This design was run with a modified .lib file in place of the original IHP SG13G2 PDK's. Gate delays, capacitances and power were changed (see the excerpt below), so these are not the results of the original IHP SG13G2. The PDK's .lef, .gds and wire RC files are unchanged.

==> config.mk <==
export PLATFORM = ihp-sg13g2
export DESIGN_NAME = ram32x4_arbiter
export DESIGN_NICKNAME = d
export VERILOG_FILES = /design/src/rtl/ram32x4_arbiter.sv
export SDC_FILE = /design/constraint.sdc
export NUM_CORES = 1
export LEC_CHECK = 0
export ABC_AREA = 1
export ABC_CLOCK_PERIOD_IN_PS = 1800
export BUFFER_PORTS_ARGS = -buffer_cell sg13g2_buf_4
export CAP_MARGIN = 20
export CELL_PAD_IN_SITES_DETAIL_PLACEMENT = 1
export CELL_PAD_IN_SITES_GLOBAL_PLACEMENT = 1
export CORE_AREA = 20 20 83 86
export DETAILED_ROUTE_END_ITERATION = 6
export DIE_AREA = 0 0 103 106
export GPL_TIMING_DRIVEN = 0
export HOLD_SLACK_MARGIN = 0.03
export LIB_FILES = /design/modified/sg13g2_stdcell_typ_1p20V_25C.lib
export PLACE_DENSITY_LB_ADDON = 0.3
export SKIP_CTS_REPAIR_TIMING = 1
export SYNTH_ARGS = -nofsm -noshare
export SYNTH_HDL_FRONTEND = slang
export SYNTH_SLANG_ARGS = --single-unit
==> constraint.sdc <==
create_clock -name clk -period 1.8 [get_ports clk]
set_input_delay 0.36 -clock clk [delete_from_list [all_inputs] [get_ports clk]]
set_output_delay 0.36 -clock clk [all_outputs]
set_load 0.05 [all_outputs]
==> src/rtl/ram32x4_arbiter.sv <==
`default_nettype none
// +----------------------------------------------------------------------------+
// | ram32x4_arbiter : round-robin single-port access controller for the 32x4  |
// |                   RAM (write/read requesters) with a full-memory clear.    |
// | Revision        : 1.0                                                       |
// +----------------------------------------------------------------------------+
module ram32x4_arbiter #(
  parameter int unsigned       ADDR_W    = 5,
  parameter int unsigned       DATA_W    = 4,
  parameter logic [DATA_W-1:0] CLEAR_VAL = '0
) (
  input  logic              clk,
  input  logic              reset,
  input  logic              clear_start,
  input  logic              wr_req,
  input  logic [ADDR_W-1:0] wr_addr,
  input  logic [DATA_W-1:0] wr_data,
  output logic              wr_gnt,
  input  logic              rd_req,
  input  logic [ADDR_W-1:0] rd_addr,
  output logic              rd_gnt,
  output logic              rd_valid,
  output logic [DATA_W-1:0] rd_data,
  output logic              busy,
  output logic [ADDR_W-1:0] ram_addr,
  output logic [DATA_W-1:0] ram_data,
  output logic              ram_wren,
  input  logic [DATA_W-1:0] ram_q
);

  typedef enum logic [0:0] {
    IDLE  = 1'b0,
    CLEAR = 1'b1
  } state_t;

  localparam logic [ADDR_W-1:0] c_last_addr = {ADDR_W{1'b1}};
  localparam logic [ADDR_W-1:0] c_addr_one  = {{(ADDR_W-1){1'b0}}, 1'b1};

  state_t            state_q, state_d;
  logic [ADDR_W-1:0] cnt_q, cnt_d;
  logic              prio_rd_q, prio_rd_d;   // 0: write wins a tie, 1: read wins
  logic              rd_valid_q, rd_valid_d;

  logic              w_grant_wr;
  logic              w_grant_rd;

  always_ff @(posedge clk) begin
    if (reset) begin
      state_q    <= IDLE;
      cnt_q      <= '0;
      prio_rd_q  <= 1'b0;
      rd_valid_q <= 1'b0;
    end else begin
      state_q    <= state_d;
      cnt_q      <= cnt_d;
      prio_rd_q  <= prio_rd_d;
      rd_valid_q <= rd_valid_d;
    end
  end

  always_comb begin
    w_grant_wr = wr_req && (!rd_req || !prio_rd_q);
    w_grant_rd = rd_req && (!wr_req ||  prio_rd_q);
  end

  // The RAM samples its inputs on the same edge that applies reset, so every
  // RAM-facing output is forced quiet while reset is high; this keeps an
  // aborted clear from writing one extra word.
  always_comb begin
    state_d    = state_q;
    cnt_d      = cnt_q;
    prio_rd_d  = prio_rd_q;
    rd_valid_d = 1'b0;
    wr_gnt     = 1'b0;
    rd_gnt     = 1'b0;
    busy       = 1'b0;
    ram_wren   = 1'b0;
    ram_addr   = '0;
    ram_data   = '0;

    if (!reset) begin
      case (state_q)
        IDLE: begin
          if (clear_start) begin
            state_d = CLEAR;
            cnt_d   = '0;
          end else if (w_grant_wr) begin
            wr_gnt    = 1'b1;
            ram_wren  = 1'b1;
            ram_addr  = wr_addr;
            ram_data  = wr_data;
            prio_rd_d = 1'b1;
          end else if (w_grant_rd) begin
            rd_gnt     = 1'b1;
            ram_addr   = rd_addr;
            rd_valid_d = 1'b1;
            prio_rd_d  = 1'b0;
          end
        end
        CLEAR: begin
          busy     = 1'b1;
          ram_wren = 1'b1;
          ram_addr = cnt_q;
          ram_data = CLEAR_VAL;
          if (cnt_q == c_last_addr) begin
            state_d = IDLE;
            cnt_d   = '0;
          end else begin
            cnt_d = cnt_q + c_addr_one;
          end
        end
        default: begin
          state_d = IDLE;
          cnt_d   = '0;
        end
      endcase
    end
  end

  always_comb begin
    rd_valid = rd_valid_q;
    rd_data  = rd_valid_q ? ram_q : '0;
  end

endmodule
`default_nettype wire

==> ihp-sg13g2_excerpts/config.mk <==
# Some lines of ihp-sg13g2/config.mk
# A value set with ?= is a default, which the design's own settings replace.
export DONT_USE_CELLS += \
sg13g2_lgcp_1 \
sg13g2_sighold \
sg13g2_slgcp_1 \
sg13g2_dfrbp_2
export IO_PLACER_V ?= Metal2
export IO_PLACER_H ?= Metal3
export CORE_MARGIN ?= 17.5
export PLACE_DENSITY ?= 0.65
export MIN_ROUTING_LAYER    ?= Metal2
export MAX_ROUTING_LAYER    ?= Metal5
==> ihp-sg13g2_excerpts/tech.lef <==
# Some lines of ihp-sg13g2/lef/sg13g2_tech.lef
LAYER Metal1
  TYPE ROUTING ;
  DIRECTION HORIZONTAL ;
  PITCH 0.42 ;
  WIDTH 0.16 ;
END Metal1
LAYER Metal2
  TYPE ROUTING ;
  DIRECTION VERTICAL ;
  PITCH 0.48 ;
  WIDTH 0.20 ;
END Metal2
LAYER Metal3
  TYPE ROUTING ;
  DIRECTION HORIZONTAL ;
  PITCH 0.42 ;
  WIDTH 0.20 ;
END Metal3
LAYER Metal4
  TYPE ROUTING ;
  DIRECTION VERTICAL ;
  PITCH 0.48 ;
  WIDTH 0.20 ;
END Metal4
LAYER Metal5
  TYPE ROUTING ;
  DIRECTION HORIZONTAL ;
  PITCH 0.42 ;
  WIDTH 0.20 ;
END Metal5
# Some lines of ihp-sg13g2/lef/sg13g2_stdcell.lef
SITE CoreSite
  CLASS CORE ;
  SIZE 0.48 BY 3.78 ;
END CoreSite
==> ihp-sg13g2_excerpts/setRC.tcl <==
# Some lines of ihp-sg13g2/setRC.tcl
# kohm/um and pF/um, for estimates until the routed wires are extracted.
set_layer_rc -layer Metal2 -resistance 2.53519E-03 -capacitance 1.69121E-04
set_layer_rc -layer Metal3 -resistance 1.54329E-03 -capacitance 1.82832E-04
set_layer_rc -layer Metal4 -resistance 6.31424E-04 -capacitance 1.66454E-04
set_layer_rc -layer Metal5 -resistance 6.84051E-04 -capacitance 8.57431E-05
set_wire_rc -signal -resistance 2.07259E-03 -capacitance 1.73072E-04
set_wire_rc -clock -resistance 2.48603E-03 -capacitance 1.44812E-04
==> ihp-sg13g2_excerpts/modified/cells.lib <==
/* modified .lib (not the original values) */
/* Excerpt of the modified library that the flow read. Cells: for some kinds of gate, the type with
   the most instances after synthesis of the first run. Some cells of the worst setup path after
   synthesis of the first run are included. Some of that path's arcs have their delay table, with
   only the index points near the path's slews and loads. The other tables are samples, cut to their
   first index points. Everything else is left out. */
/* /design/modified/sg13g2_stdcell_typ_1p20V_25C.lib (modified) */
library (sg13g2_stdcell_typ_1p20V_25C) {
  delay_model : table_lookup;
  capacitive_load_unit (1,pf);
  leakage_power_unit : "1pW";
  time_unit : "1ns";
  voltage_unit : "1V";
  input_threshold_pct_fall : 50;
  input_threshold_pct_rise : 50;
  nom_voltage : 1.2;
  output_threshold_pct_fall : 50;
  output_threshold_pct_rise : 50;
  slew_lower_threshold_pct_fall : 20;
  slew_lower_threshold_pct_rise : 20;
  slew_upper_threshold_pct_fall : 80;
  slew_upper_threshold_pct_rise : 80;
  power_lut_template (POWER_7x7ds1) {
    variable_1 : input_transition_time;
    variable_2 : total_output_net_capacitance;
  }
  lu_table_template (TIMING_DELAY_7x7ds1) {
    variable_1 : input_net_transition;
    variable_2 : total_output_net_capacitance;
  }
  power_lut_template (passive_POWER_7x1ds1) {
    variable_1 : input_transition_time;
  }
  cell (sg13g2_a21oi_1) {
    area : 9.072;
    cell_leakage_power : 124.78;
    pin (Y) {
      direction : "output";
      function : "!((A1*A2)+B1)";
      timing () {
        related_pin : "A1";
        timing_sense : negative_unate;
        timing_type : combinational;
        cell_rise (TIMING_DELAY_7x7ds1) {
          index_1 ("0.0186, 0.0966");
          index_2 ("0.001, 0.0234, 0.039");
          values ( \
            "0.0567613, 0.216231, 0.325171", \
            "0.0879038, 0.255506, 0.364959" \
          );
        }
      }
      internal_power () {
        related_pin : "B1";
        rise_power (POWER_7x7ds1) {
          index_1 ("0.0186, 0.0966");
          index_2 ("0.001, 0.0234");
          values ( \
            "0.00134492, 0.00161325", \
            "0.00130927, 0.00146401" \
          );
        }
      }
    }
    pin (A1) {
      direction : "input";
      capacitance : 0.00440032;
    }
    pin (A2) {
      direction : "input";
      capacitance : 0.00445226;
    }
    pin (B1) {
      direction : "input";
      capacitance : 0.0042023;
    }
  }
  cell (sg13g2_buf_8) {
    area : 23.5872;
    cell_leakage_power : 1052.89;
    pin (X) {
      direction : "output";
      function : "A";
      timing () {
        related_pin : "A";
        timing_sense : positive_unate;
        timing_type : combinational;
        cell_fall (TIMING_DELAY_7x7ds1) {
          index_1 ("0.0186, 0.0966, 0.174");
          index_2 ("0.001, 0.1872");
          values ( \
            "0.0724969, 0.147872", \
            "0.115228, 0.191994", \
            "0.143678, 0.222932" \
          );
        }
      }
    }
    pin (A) {
      direction : "input";
      capacitance : 0.00848012;
    }
  }
  cell (sg13g2_dfrbpq_1) {
    area : 48.9888;
    cell_leakage_power : 464.57;
    pin (Q) {
      direction : "output";
      function : "IQ";
      timing () {
        related_pin : "CLK";
        timing_sense : non_unate;
        timing_type : rising_edge;
        cell_rise (TIMING_DELAY_7x7ds1) {
          index_1 ("0.0186, 0.0966, 0.174");
          index_2 ("0.001, 0.0234, 0.039");
          values ( \
            "0.264167, 0.37443, 0.447634", \
            "0.327662, 0.438896, 0.512296", \
            "0.371043, 0.482073, 0.555454" \
          );
        }
      }
    }
    pin (CLK) {
      direction : "input";
      capacitance : 0.00265889;
      internal_power () {
        rise_power (passive_POWER_7x1ds1) {
          index_1 ("0.0186, 0.0966");
          values ( \
            "0.00784323, 0.00756895" \
          );
        }
      }
    }
    pin (D) {
      direction : "input";
      capacitance : 0.00136284;
    }
    pin (RESET_B) {
      direction : "input";
      capacitance : 0.00488319;
    }
    ff (IQ,IQN) {
      clear : "RESET_B'";
      clocked_on : "CLK";
      next_state : "D";
    }
  }
  cell (sg13g2_inv_1) {
    area : 5.4432;
    cell_leakage_power : 59.853;
    pin (Y) {
      direction : "output";
      function : "!(A)";
      timing () {
        related_pin : "A";
        timing_sense : negative_unate;
        timing_type : combinational;
        cell_rise (TIMING_DELAY_7x7ds1) {
          index_1 ("0.0186, 0.0966");
          index_2 ("0.001, 0.0234, 0.039");
          values ( \
            "0.0271454, 0.112064, 0.169141", \
            "0.0525801, 0.16814, 0.227491" \
          );
        }
      }
      internal_power () {
        related_pin : "A";
        rise_power (POWER_7x7ds1) {
          index_1 ("0.0186, 0.0966, 0.174");
          index_2 ("0.001, 0.0234, 0.039");
          values ( \
            "0.0013969, 0.00179633, 0.00179084", \
            "0.00139649, 0.00157398, 0.00164451", \
            "0.00156529, 0.00152274, 0.00156534" \
          );
        }
      }
    }
    pin (A) {
      direction : "input";
      capacitance : 0.0040431;
    }
  }
  cell (sg13g2_nand2_1) {
    area : 7.2576;
    pin (Y) {
      direction : "output";
      function : "!(A*B)";
      timing () {
        related_pin : "A";
        timing_sense : negative_unate;
        timing_type : combinational;
        cell_fall (TIMING_DELAY_7x7ds1) {
          index_1 ("0.174, 0.3294, 0.6408, 1.263");
          index_2 ("0.001, 0.0234");
          values ( \
            "0.12431, 0.380264", \
            "0.157501, 0.486023", \
            "0.20457, 0.64208", \
            "0.270126, 0.866287" \
          );
        }
      }
    }
    pin (A) {
      direction : "input";
      capacitance : 0.00363627;
    }
    pin (B) {
      direction : "input";
      capacitance : 0.00375243;
    }
  }
  cell (sg13g2_nand2_2) {
    area : 10.8864;
    cell_leakage_power : 184.684;
    pin (Y) {
      direction : "output";
      function : "!(A*B)";
      timing () {
        related_pin : "B";
        timing_sense : negative_unate;
        timing_type : combinational;
        cell_rise (TIMING_DELAY_7x7ds1) {
          index_1 ("0.174, 0.3294");
          index_2 ("0.0468, 0.078");
          values ( \
            "0.317607, 0.411283", \
            "0.420166, 0.537062" \
          );
        }
      }
    }
    pin (A) {
      direction : "input";
      capacitance : 0.00704544;
    }
    pin (B) {
      direction : "input";
      capacitance : 0.00719854;
    }
  }
  cell (sg13g2_nor2_1) {
    area : 7.2576;
    cell_leakage_power : 129.361;
    pin (Y) {
      direction : "output";
      function : "!(A+B)";
    }
    pin (A) {
      direction : "input";
      capacitance : 0.00410492;
    }
    pin (B) {
      direction : "input";
      capacitance : 0.00394073;
    }
  }
  cell (sg13g2_nor2_2) {
    area : 10.8864;
    pin (Y) {
      direction : "output";
      function : "!(A+B)";
      timing () {
        related_pin : "A";
        timing_sense : negative_unate;
        timing_type : combinational;
        cell_rise (TIMING_DELAY_7x7ds1) {
          index_1 ("0.0186, 0.0966");
          index_2 ("0.0234, 0.039, 0.0648, 0.108");
          values ( \
            "0.147622, 0.210668, 0.314475, 0.48798", \
            "0.190288, 0.254441, 0.358835, 0.53288" \
          );
        }
      }
    }
    pin (A) {
      direction : "input";
      capacitance : 0.00783448;
    }
    pin (B) {
      direction : "input";
      capacitance : 0.00756583;
    }
  }
  cell (sg13g2_o21ai_1) {
    area : 9.072;
    cell_leakage_power : 189.96;
    pin (Y) {
      direction : "output";
      function : "!((A1+A2)*B1)";
      timing () {
        related_pin : "A1";
        timing_sense : negative_unate;
        timing_type : combinational;
        cell_rise (TIMING_DELAY_7x7ds1) {
          index_1 ("0.0186, 0.0966");
          index_2 ("0.001, 0.0234");
          values ( \
            "0.126999, 0.424891", \
            "0.181162, 0.486461" \
          );
        }
      }
    }
    pin (A1) {
      direction : "input";
      capacitance : 0.00343898;
    }
    pin (A2) {
      direction : "input";
      capacitance : 0.00340741;
    }
    pin (B1) {
      direction : "input";
      capacitance : 0.00327382;
    }
  }
  cell (sg13g2_or3_1) {
    area : 12.7008;
    cell_leakage_power : 109.731;
    pin (X) {
      direction : "output";
      function : "(A+B+C)";
      timing () {
        related_pin : "B";
        timing_sense : positive_unate;
        timing_type : combinational;
        cell_fall (TIMING_DELAY_7x7ds1) {
          index_1 ("0.0186, 0.0966");
          index_2 ("0.001, 0.0234");
          values ( \
            "0.139637, 0.221372", \
            "0.170336, 0.252364" \
          );
        }
      }
    }
    pin (A) {
      direction : "input";
      capacitance : 0.00389135;
    }
    pin (B) {
      direction : "input";
      capacitance : 0.00379145;
    }
    pin (C) {
      direction : "input";
      capacitance : 0.00360462;
    }
  }
  cell (sg13g2_tiehi) {
    area : 7.2576;
    cell_leakage_power : 69.0987;
    pin (L_HI) {
      direction : "output";
      function : "1";
    }
  }
}
Results with the modified .lib:
After elaboration in Yosys (flattened, before gate mapping)
Index checks and enable logic that the tools add are counted.
Widths: inputs -> output; s select.
{"block": "totals", "reg_bits": 8, "output_inout_bits": 18}
{"block": "classes", "n_bitwise": 2, "add_sub_neg": 1, "n_reduce_logical": 9, "n_mux": 31, "eq_ne": 2}
{"op": "$mux 5", "count": 6}
{"op": "$pmux 5 s2", "count": 2}
{"op": "$mux 1", "count": 16}
{"op": "$mux 4", "count": 4}
{"op": "$pmux 4 s2", "count": 1}
{"op": "$add 5x1->5 const B", "count": 1}
{"op": "$eq 5x5->1 const B", "count": 1}
{"op": "$pmux 1 s2", "count": 2}
{"op": "$logic_not 1->1", "count": 3}
{"op": "$reduce_and 3->1", "count": 1}
{"op": "$logic_and 1x1->1", "count": 2}
{"op": "$logic_or 1x1->1", "count": 2}
{"op": "$ne 2x2->1 const B", "count": 1}
{"op": "$not 1->1", "count": 2}
{"op": "$reduce_bool 2->1", "count": 1}

Depth between registers and ports, before layout
Gate-level depths: netlist of the first run.
{"block": "depth", "depth_word": 8, "ltp_mapped": 6, "ltp_nobuf": 6}

Worst setup path after synthesis of the first run
OpenSTA, ideal clock, no wires.
{"block": "synth_timing", "path_type": "input to output", "start": "input reset", "end": "output ram_addr[0]", "path_buffers": 2, "arrival_ps": 1592, "path_slack_ps": -152, "required_ps": 1440, "stages": 6, "cell_sequence": "buf_8 or3_1 buf_8 nor2_2 nand2_1 nand2_2"}
{"block": "synth_between", "elab_chain_cells": 1}
{"element": "from (decl)", "line_no": "13", "text": "input logic reset,"}
{"element": "$mux 5", "line_no": "81", "text": "if (!reset) begin"}
{"element": "to (decl)", "line_no": "25", "text": "output logic [ADDR_W-1:0] ram_addr,"}
No other way between the ends.

Final worst setup path of the first run
{"block": "layout_timing", "start": "register state_q", "end": "output ram_data[2]"}
{"block": "layout_between", "elab_chain_cells": 3}
{"element": "from (decl)", "line_no": "39", "text": "state_t state_q, state_d;"}
{"element": "from (signal assigned)", "line_no": "54", "text": "state_q <= state_d;"}
{"element": "$not 1->1"}
{"element": "$pmux 4 s2 *", "line_no": "82", "text": "case (state_q)"}
{"element": "$mux 4 *", "line_no": "81"}
{"element": "to (decl)", "line_no": "26", "text": "output logic [DATA_W-1:0] ram_data,"}
Every way passes the cells marked *; elsewhere a longest branch is shown, timed or not.

Use of the excerpt's cells after synthesis of the first run
{"cell_type": "inv_1", "count": 22, "area_um2": 119.8}
{"cell_type": "nor2_1", "count": 12, "area_um2": 87.1}
{"cell_type": "a21oi_1", "count": 10, "area_um2": 90.7}
{"cell_type": "dfrbpq_1", "count": 8, "area_um2": 391.9}
{"cell_type": "or3_1", "count": 5, "area_um2": 63.5}
{"cell_type": "buf_8", "count": 3, "area_um2": 70.8}
{"cell_type": "nand2_2", "count": 3, "area_um2": 32.7}
{"cell_type": "nand2_1", "count": 3, "area_um2": 21.8}
{"cell_type": "nor2_2", "count": 2, "area_um2": 21.8}
{"cell_type": "o21ai_1", "count": 2, "area_um2": 18.1}
{"cell_type": "tiehi", "count": 1, "area_um2": 7.3}
{"cell_type": "other types (10)", "count": 30, "area_um2": 313.8}
{"cell_type": "all cells", "count": 101, "area_um2": 1239.2}

Cell delays on the worst setup path before layout of the first run
OpenSTA, ideal clock, no wires.
{"block": "synth_launch", "path_type": "input to output", "port_arrival_ns": 0.3600}
{"cell_type": "buf_8", "arc": "A->X", "edge_in_out": "fall->fall", "input_slew_ns": 0.0000, "fanout": 7, "load_cap_pF": 0.0319, "arc_delay_ns": 0.0747}
{"cell_type": "or3_1", "arc": "B->X", "edge_in_out": "fall->fall", "input_slew_ns": 0.0309, "fanout": 1, "load_cap_pF": 0.0083, "arc_delay_ns": 0.1713}
{"cell_type": "buf_8", "arc": "A->X", "edge_in_out": "fall->fall", "input_slew_ns": 0.0548, "fanout": 10, "load_cap_pF": 0.0485, "arc_delay_ns": 0.1117}
{"cell_type": "nor2_2", "arc": "A->Y", "edge_in_out": "fall->rise", "input_slew_ns": 0.0398, "fanout": 3, "load_cap_pF": 0.0550, "arc_delay_ns": 0.2872}
{"cell_type": "nand2_1", "arc": "A->Y", "edge_in_out": "rise->fall", "input_slew_ns": 0.3392, "fanout": 1, "load_cap_pF": 0.0069, "arc_delay_ns": 0.2464}
{"cell_type": "nand2_2", "arc": "B->Y", "edge_in_out": "fall->rise", "input_slew_ns": 0.1936, "fanout": 1, "load_cap_pF": 0.0500, "arc_delay_ns": 0.3405}
{"block": "synth_capture", "arrival_ns": 1.5918, "required_ns": 1.4400, "path_slack_ns": -0.1518}

Results with the modified .lib:
==> impl_metrics.py, run 1 <==
metrics = {
    "logic_synthesis": {
        "synthDominantCellAreaShare": 0.3163,
        "synth_area_sq_um": 1239,
        "yosys-top-cells-area": "dfrbpq_1 (32%), inv_1 (9.7%), a21oi_1 (7.3%)",
        "synth_largest_area_cell": "dfrbpq_1",
        "ys_ff_latch": 8,
        "syn-instance-count": 101,
        "yosysWarnings": 1,
        "seq_area_frac_synth": 0.3163,
        "yosysUniqueCellTypes": 21,
        "synthesis.area_per_instance_sq_um": 12.27,
    },
    "cells_and_area": {
        "fraction_of_layout_instances_using_a_drive_strength_above_1": 0.4873,
        "layout.cells.most_common_list": "buf_4 (32), inv_1 (21), buf_8 (12), nor2_1 (12)",
        "area.growth.synth_to_final_pct": 73.50,
        "post_layout_nonfiller_instances": 158,
        "layout_commonest_cell": "buf_4",
        "final.fill_count": 285,
        "post-route-cell-area_sq_um": 2150,
        "diodes": 0,
        "finalNetCount": 183,
    },
    "sta": {
        "max_fclk_ghz": 0.5599,
        "final_setup_violations": 0,
        "max_fanout_violation_count": 0,
        "min_hold_slack_ps": 345.0,
        "period_minus_slack_ps": 1786,
        "layout_setup_ws_ps": 14.00,
        "report.final.hold_viol_count": 0,
        "tightestPinTransition_ps": 303.7,
        "slew_headroom": 0.8789,
        "post-route-period-util": 0.9922,
        "clock_skews_ps": 6.216,
        "finalMaxSlewViolations": 0,
        "rsz_0062_raised_after_global_routing": "true",
    },
    "min_path": {
        "timing.hold.worst.class": "input pin to register",
        "min-delay-start": "reset",
        "end_of_the_worst_hold_path": "prio_rd_q",
        "worstHoldPathCells": 2,
    },
    "power_and_ir_drop": {
        "worst_ir_drop_vdd_v": 0.001841,
        "cellPowerDensity_nw_per_um2": 173.2,
        "p_leak_nw": 128.6,
        "totalPowerFinal_mw": 0.3724,
    },
    "routing": {
        "route.metal3.wl_um": 1350,
        "drt-pass1-iter-count": 4,
        "total_number_of_vias": 776,
        "detail_route.drc_violations": 0,
        "route.final.wire_length_um": 3963,
        "drt_iter0_drc": 55,
        "postRouteAntennaNets": 0,
        "wl_metal4_um": 94,
        "routedWlPerCell_um": 25.08,
        "metal2Wirelength_um": 2517,
        "drt-vias-per-instance": 4.911,
    },
    "worst_setup_path": {
        "startpoint_type": "register",
        "timing.rr.start": "cnt_q[0]",
        "r2r_cells": 5,
        "timing.critical_path.required_ps": 1440,
        "rrSetupSlack_ps": 190,
        "criticalPathCategory": "register to primary output",
        "worst_reg2reg_path_endpoint": "cnt_q[4]",
        "cp-end-kind": "primary output",
        "crit_path_max_fanout": 5,
        "worst-endpoint-arrival_ps": 1430,
    },
    "placed_design": {
        "placed_cells": 148,
        "finalWeightedCongestion": 0.5512,
        "buffer_ports.inserted": 39,
        "dpl.hpwl_um": 3198,
        "postPlaceCellArea_sq_um": 1889,
        "dp_worst_setup_slack_ps": -14.52,
    },
    "floorplanning": {
        "die_height_um": 106,
        "placement_rows": 16,
        "core-area_sq_um": 3774,
        "tap-cell-count": 0,
        "design.portCount": 41,
        "die_area_sq_um": 10920,
        "floorplan.die.width_um": 103,
        "floorplan.initialDensity": 0.3284,
    },
    "run": {
        "maxCapViolCount": 0,
    },
    "run_status": {
        "run_status": "complete, no violations",
    },
    "global_routing": {
        "antenna_found_initial": 0,
        "grtUsagemetal4": 0.005057,
        "gr-usage-all-layers": 0.04768,
        "grt_pass1_vias": 770,
        "grt_first_pass_wirelength_um": 5515,
        "grt_start_max_net_pins": 9,
        "gr-usage-metal2": 0.1361,
        "globalRouteOverflowTotal": 0,
        "groute.layer.metal3.usage": 0.06188,
        "grt_most_used_layer": "Metal2",
    },
    "clock_network": {
        "cts_buffers": 3,
        "ctsRootBufferMaster": "buf_2",
        "cts_tree": "done",
        "skew_pair_late_insertion_delay_ps": 180,
        "path_clk_slew_ps": 60,
        "cts.htree.levels": 1,
        "cts_sinks": 8,
        "max-clock-path-buffers": 2,
    },
}
per-stage QoR:
step	util	TNS, ps
after floorplan	-	-421.8
after global placement	0.4986	0
final	0.5697	0
after CTS	0.5077	-1244
after global routing	0.5697	-686.0
after detailed placement	0.5005	-18.23
logic make-up after synthesis:
family,Yosys count,share of synthesized area
other,1,0.005857
flip-flops,8,0.3163
AO/OA/AOI/OAI,15,0.1171
AND/OR/NAND/NOR,48,0.3807
buffers and inverters,29,0.1801
report_power, final:
group	internal (mW)	switching, mW
clock network	0.0248	0.0408
registers	0.175	0.00453
logic	0.0534	0.0743
total	0.253	0.120
Yosys cell counts (all sizes together):
cell	number
inv	26
nor2	14
a21oi	11
nor3	11
nor2b	10
dfrbpq	8
nand2	6
or3	5
buf	3
a22oi	2
nor4	2
o21ai	2
tiehi	1
sequential cells by signal, indices dropped and copies added, names as in the netlist:
name       flops
cnt_q          5
prio_rd_q      1
rd_valid       1
state_q        1
area by class of cell:
type / count / area [sq um] / area share
flip-flops and latches: 8 / 393.7 / 0.1831
inverters: 26 / 154.2 / 0.07173
tie cells: 8 / 58.06 / 0.02700
repair buffers: 47 / 736.6 / 0.3426
plain buffers: 3 / 92.53 / 0.04304
clock buffers: 3 / 27.22 / 0.01266
multi-input cells: 63 / 687.7 / 0.3198
worst max-delay path: stages (launching register included):
cell and delay [ps]:
dfrbpq_1 330, buf_8 110, or3_1 160, buf_8 110, nor2_2 180, inv_4 110, nor2b_2 110, buf_8 130
routing by layer:
metal | part of all wire | vias to the layer above
Metal5 | 0 | -
Metal4 | 0.024 | 0
Metal3 | 0.34 | 8
Metal2 | 0.64 | 343
Metal1 | - | 425
how the worst max path moves through the flow:
stage                            from     endpoint  slack, ps
after floorplan                 reset  ram_data[0]        -80
after global placement         wr_req  ram_addr[0]          8
after detailed placement  clear_start  ram_addr[1]        -10
after CTS                     state_q  ram_addr[1]       -230
after global routing          state_q  ram_data[2]       -100
final                         state_q  ram_data[2]         10
Power figures use the tool's default switching activity.
==> run 2: changes to the inputs <==
Settings changed: RECOVER_POWER set to 50.
Results with the modified .lib:
==> impl_metrics.py, run 2 (synthesis results as in run 1) <==
metrics = {
    "routing": {
        "postRouteAntennaNets": 0,
        "detail_route.drc_violations": 0,
        "wl_metal4_um": 94,
        "total_number_of_vias": 776,
        "drt-vias-per-instance": 4.911,
        "route.metal3.wl_um": 1353,
        "drt_iter0_drc": 55,
        "metal2Wirelength_um": 2517,
        "drt-pass1-iter-count": 4,
        "routedWlPerCell_um": 25.09,
        "route.final.wire_length_um": 3965,
    },
    "placed_design": {
        "dpl.hpwl_um": 3198,
        "placed_cells": 148,
        "dp_worst_setup_slack_ps": -14.52,
        "buffer_ports.inserted": 39,
        "postPlaceCellArea_sq_um": 1889,
        "finalWeightedCongestion": 0.5512,
    },
    "worst_setup_path": {
        "timing.critical_path.from": "state_q",
        "cp-end-kind": "primary output",
        "r2r_cells": 5,
        "crit_path_max_fanout": 5,
        "rrSetupSlack_ps": 190,
        "worst-endpoint-arrival_ps": 1430,
        "startpoint_type": "register",
        "timing.critical_path.required_ps": 1440,
        "worst_reg2reg_path_endpoint": "cnt_q[4]",
        "timing.rr.start": "cnt_q[0]",
        "criticalPathCategory": "register to primary output",
    },
    "clock_network": {
        "cts_sinks": 8,
        "path_clk_slew_ps": 60,
        "cts.htree.levels": 1,
        "cts_tree": "done",
        "cts_buffers": 3,
        "max-clock-path-buffers": 2,
        "skew_pair_late_insertion_delay_ps": 180,
        "ctsRootBufferMaster": "buf_2",
    },
    "cells_and_area": {
        "finalNetCount": 183,
        "diodes": 0,
        "fraction_of_layout_instances_using_a_drive_strength_above_1": 0.4810,
        "layout.cells.most_common_list": "buf_4 (31), inv_1 (21), buf_8 (12), nor2_1 (12)",
        "post-route-cell-area_sq_um": 2143,
        "layout_commonest_cell": "buf_4",
        "area.growth.synth_to_final_pct": 72.91,
        "top_register": "cnt_q",
        "largest_register_ffs": 5,
        "post_layout_nonfiller_instances": 158,
    },
    "floorplanning": {
        "placement_rows": 16,
        "design.portCount": 41,
        "die_height_um": 106,
        "floorplan.initialDensity": 0.3284,
        "floorplan.die.width_um": 103,
        "core-area_sq_um": 3774,
        "tap-cell-count": 0,
        "die_area_sq_um": 10920,
    },
    "sta": {
        "slew_headroom": 0.8789,
        "period_minus_slack_ps": 1786,
        "final_setup_violations": 0,
        "post-route-period-util": 0.9922,
        "layout_setup_ws_ps": 14.00,
        "rsz_0062_raised_after_global_routing": "true",
        "max_fclk_ghz": 0.5599,
        "min_hold_slack_ps": 345.0,
        "max_fanout_violation_count": 0,
        "clock_skews_ps": 6.216,
        "finalMaxSlewViolations": 0,
        "tightestPinTransition_ps": 303.7,
        "report.final.hold_viol_count": 0,
    },
    "min_path": {
        "timing.hold.worst.class": "input pin to register",
        "min-delay-start": "reset",
        "worstHoldPathCells": 2,
        "end_of_the_worst_hold_path": "prio_rd_q",
    },
    "global_routing": {
        "gr-usage-all-layers": 0.04768,
        "grt_pass1_vias": 770,
        "globalRouteOverflowTotal": 0,
        "antenna_found_initial": 0,
        "grt_first_pass_wirelength_um": 5515,
        "grt_start_max_net_pins": 9,
    },
    "power_and_ir_drop": {
        "p_leak_nw": 128.6,
        "cellPowerDensity_nw_per_um2": 173.6,
        "worst_ir_drop_vdd_v": 0.001841,
        "totalPowerFinal_mw": 0.3721,
    },
    "run": {
        "maxCapViolCount": 0,
    },
    "run_status": {
        "run_status": "complete, no violations",
    },
}
-- run 2: cell types whose count changed in the layout (fill, tap and decap cells not counted) --
cell,previous run,this run
buf_1,5,6
buf_4,32,31
-- run 2: area by class of cell --
class                           count  area [sq um]
Inverter                           26         154.2
Multi-Input combinational cell     63         687.7
Buffer                              3         92.53
Clock buffer                        3         27.22
Timing Repair Buffer               47         729.4
Tie cell                            8         58.06
Fill cell                         286          1631
Sequential cell                     8         393.7
-- run 2: worst max-delay path: stages, from the launching register on --
cell and delay [ps]:
dfrbpq_1 330, buf_8 110, or3_1 160, buf_8 110, nor2_2 180, inv_4 110
nor2b_2 110, buf_8 130
-- run 2: how the worst max path moves through the flow --
stage	cells after the start	to
3_5_place_dp	7	ram_addr[1]
5_1_grt	7	ram_data[2]
6_report	7	ram_data[2]
2_1_floorplan	6	ram_data[0]
4_1_cts	7	ram_addr[1]
3_3_place_gp	8	ram_addr[0]
-- run 2: power by group --
part,switching [mW],internal [mW]
logic,0.0743,0.0531
registers,0.00450,0.175
clock network,0.0408,0.0248
total,0.120,0.252
-- run 2: through the flow --
| stage | TNS [ps] | utilization |
|---|---|---|
| final | 0 | 0.5678 |
| after floorplan | -421.8 | - |
| after global routing | -686.0 | 0.5678 |
| after detailed placement | -18.23 | 0.5005 |
| after global placement | 0 | 0.4986 |
| after CTS | -1244 | 0.5077 |
-- run 2: routing by layer --
layer,share of wire,track usage
Metal4,0.024,0.005057
Metal2,0.63,0.1361
Metal3,0.34,0.06188
Metal5,0,0
==> run 3: changes to the inputs <==
Settings changed: CELL_PAD_IN_SITES_DETAIL_PLACEMENT 1 to unset, CELL_PAD_IN_SITES_GLOBAL_PLACEMENT 1 to unset.
Results with the modified .lib:
==> impl_metrics.py, run 3 (synthesis results as in run 1) <==
metrics = {
    "run_status": {
        "run_status": "complete, no violations",
    },
    "floorplanning": {
        "floorplan.die.width_um": 103,
        "design.portCount": 41,
        "die_area_sq_um": 10920,
        "tap-cell-count": 0,
        "floorplan.initialDensity": 0.3284,
        "core-area_sq_um": 3774,
        "placement_rows": 16,
        "die_height_um": 106,
    },
    "sta": {
        "finalMaxSlewViolations": 0,
        "layout_setup_ws_ps": 15.43,
        "final_setup_violations": 0,
        "rsz_0062_raised_after_global_routing": "true",
        "slew_headroom": 0.8889,
        "period_minus_slack_ps": 1785,
        "post-route-period-util": 0.9914,
        "report.final.hold_viol_count": 0,
        "max_fclk_ghz": 0.5604,
        "max_fanout_violation_count": 0,
        "clock_skews_ps": 4.281,
        "tightestPinTransition_ps": 278.6,
    },
    "routing": {
        "drt_iter0_drc": 54,
        "route.final.wire_length_um": 3599,
        "drt-pass1-iter-count": 4,
        "routedWlPerCell_um": 22.35,
        "detail_route.drc_violations": 0,
        "postRouteAntennaNets": 0,
        "total_number_of_vias": 833,
        "drt-vias-per-instance": 5.174,
    },
    "clock_network": {
        "max-clock-path-buffers": 2,
        "ctsRootBufferMaster": "buf_2",
        "cts_sinks": 8,
        "path_clk_slew_ps": 60,
        "skew_pair_late_insertion_delay_ps": 180,
        "cts.htree.levels": 1,
        "cts_buffers": 3,
        "cts_tree": "done",
    },
    "placed_design": {
        "finalWeightedCongestion": 0.5466,
        "dp_worst_setup_slack_ps": -1.334,
        "dpl.hpwl_um": 2905,
        "buffer_ports.inserted": 39,
        "postPlaceCellArea_sq_um": 1889,
    },
    "power_and_ir_drop": {
        "cellPowerDensity_nw_per_um2": 172.5,
        "total_switching_power_mw": 0.1213,
        "p_sw_frac": 0.3241,
        "clock_power_share": 0.182,
        "power_frac_seq": 0.479,
        "power_frac_comb": 0.338,
        "internal_power_mw": 0.2529,
        "worst_ir_drop_vdd_v": 0.002106,
        "p_leak_nw": 147.6,
    },
    "cells_and_area": {
        "largest_register_ffs": 5,
        "finalNetCount": 186,
        "area.growth.synth_to_final_pct": 75.11,
        "layout.cells.most_common_list": "buf_4 (30), inv_1 (21), buf_8 (12), nor2_1 (12), nor3_2 (9)",
        "post-route-cell-area_sq_um": 2170,
        "top_register": "cnt_q",
        "diodes": 0,
        "final.fill_count": 221,
        "fraction_of_layout_instances_using_a_drive_strength_above_1": 0.4969,
        "layout_commonest_cell": "buf_4",
    },
    "global_routing": {
        "grt_start_max_net_pins": 9,
        "antenna_found_initial": 0,
        "gr-usage-all-layers": 0.04402,
        "grt_pass1_vias": 775,
        "globalRouteOverflowTotal": 0,
        "grt_first_pass_wirelength_um": 5292,
    },
    "min_path": {
        "worstHoldPathCells": 2,
        "timing.hold.worst.class": "input pin to register",
    },
    "worst_setup_path": {
        "worst-endpoint-arrival_ps": 1420,
        "crit_path_max_fanout": 6,
        "criticalPathCategory": "register to primary output",
        "cp-end-kind": "primary output",
        "r2r_cells": 5,
        "timing.critical_path.required_ps": 1440,
        "startpoint_type": "register",
    },
    "run": {
        "maxCapViolCount": 0,
    },
}
run 3: worst paths after layout:
check | from | to | slack [ps]
max reg2reg | cnt_q[0] | cnt_q[4] | 250
min | reset | prio_rd_q | 340
min reg2reg | cnt_q[3] | cnt_q[3] | 570
max | state_q | ram_data[3] | 20
run 3: power groups by stage:
stage                     combinational, mW  clock (mW)  sequential [mW]
after floorplan                      0.0640           0            0.182
after global placement                0.105           0            0.182
after detailed placement              0.108           0            0.182
after CTS                             0.108      0.0694            0.179
after global routing                  0.135      0.0767            0.180
final                                 0.127      0.0683            0.179
run 3: final cells by class:
class / instances / area (sq um) / share of cell area
buffer: 3 / 92.53 / 0.04264
inverter: 26 / 154.2 / 0.07107
multi-input combinational: 63 / 693.1 / 0.3194
clock buffer: 3 / 27.22 / 0.01254
timing repair buffer: 50 / 751.2 / 0.3462
tie: 8 / 58.06 / 0.02676
sequential: 8 / 393.7 / 0.1814
run 3: worst max-delay path, cell delays in order, from the launching register on:
cell and delay [ps]:
dfrbpq_1 330, buf_8 110, or3_1 160, buf_8 110, nor2_2 100, buf_2 140, inv_4 70, nor2b_2 100
buf_8 130
run 3: per-stage QoR:
step,power [mW],hold WS (ps),setup TNS [ps],instances,util
6_report,0.3744,336.9,0,161,0.5750
5_1_grt,0.3914,323.6,-366.9,161,0.5750
4_1_cts,0.3561,331.5,-1017,151,0.5077
3_5_place_dp,0.2896,538.1,-1.334,148,0.5005
3_3_place_gp,0.2865,538.1,0,147,0.4986
2_1_floorplan,0.2459,505.4,-421.8,108,-
run 3: per-layer routing:
metal | global-route usage | part of all wire | up-vias | wire length (um)
Metal1 | - | - | 434 | -
Metal4 | 0 | 0.011 | 0 | 40
Metal2 | 0.1159 | 0.59 | 388 | 2127
Metal3 | 0.06748 | 0.40 | 11 | 1430
Metal5 | 0 | 0 | - | 0
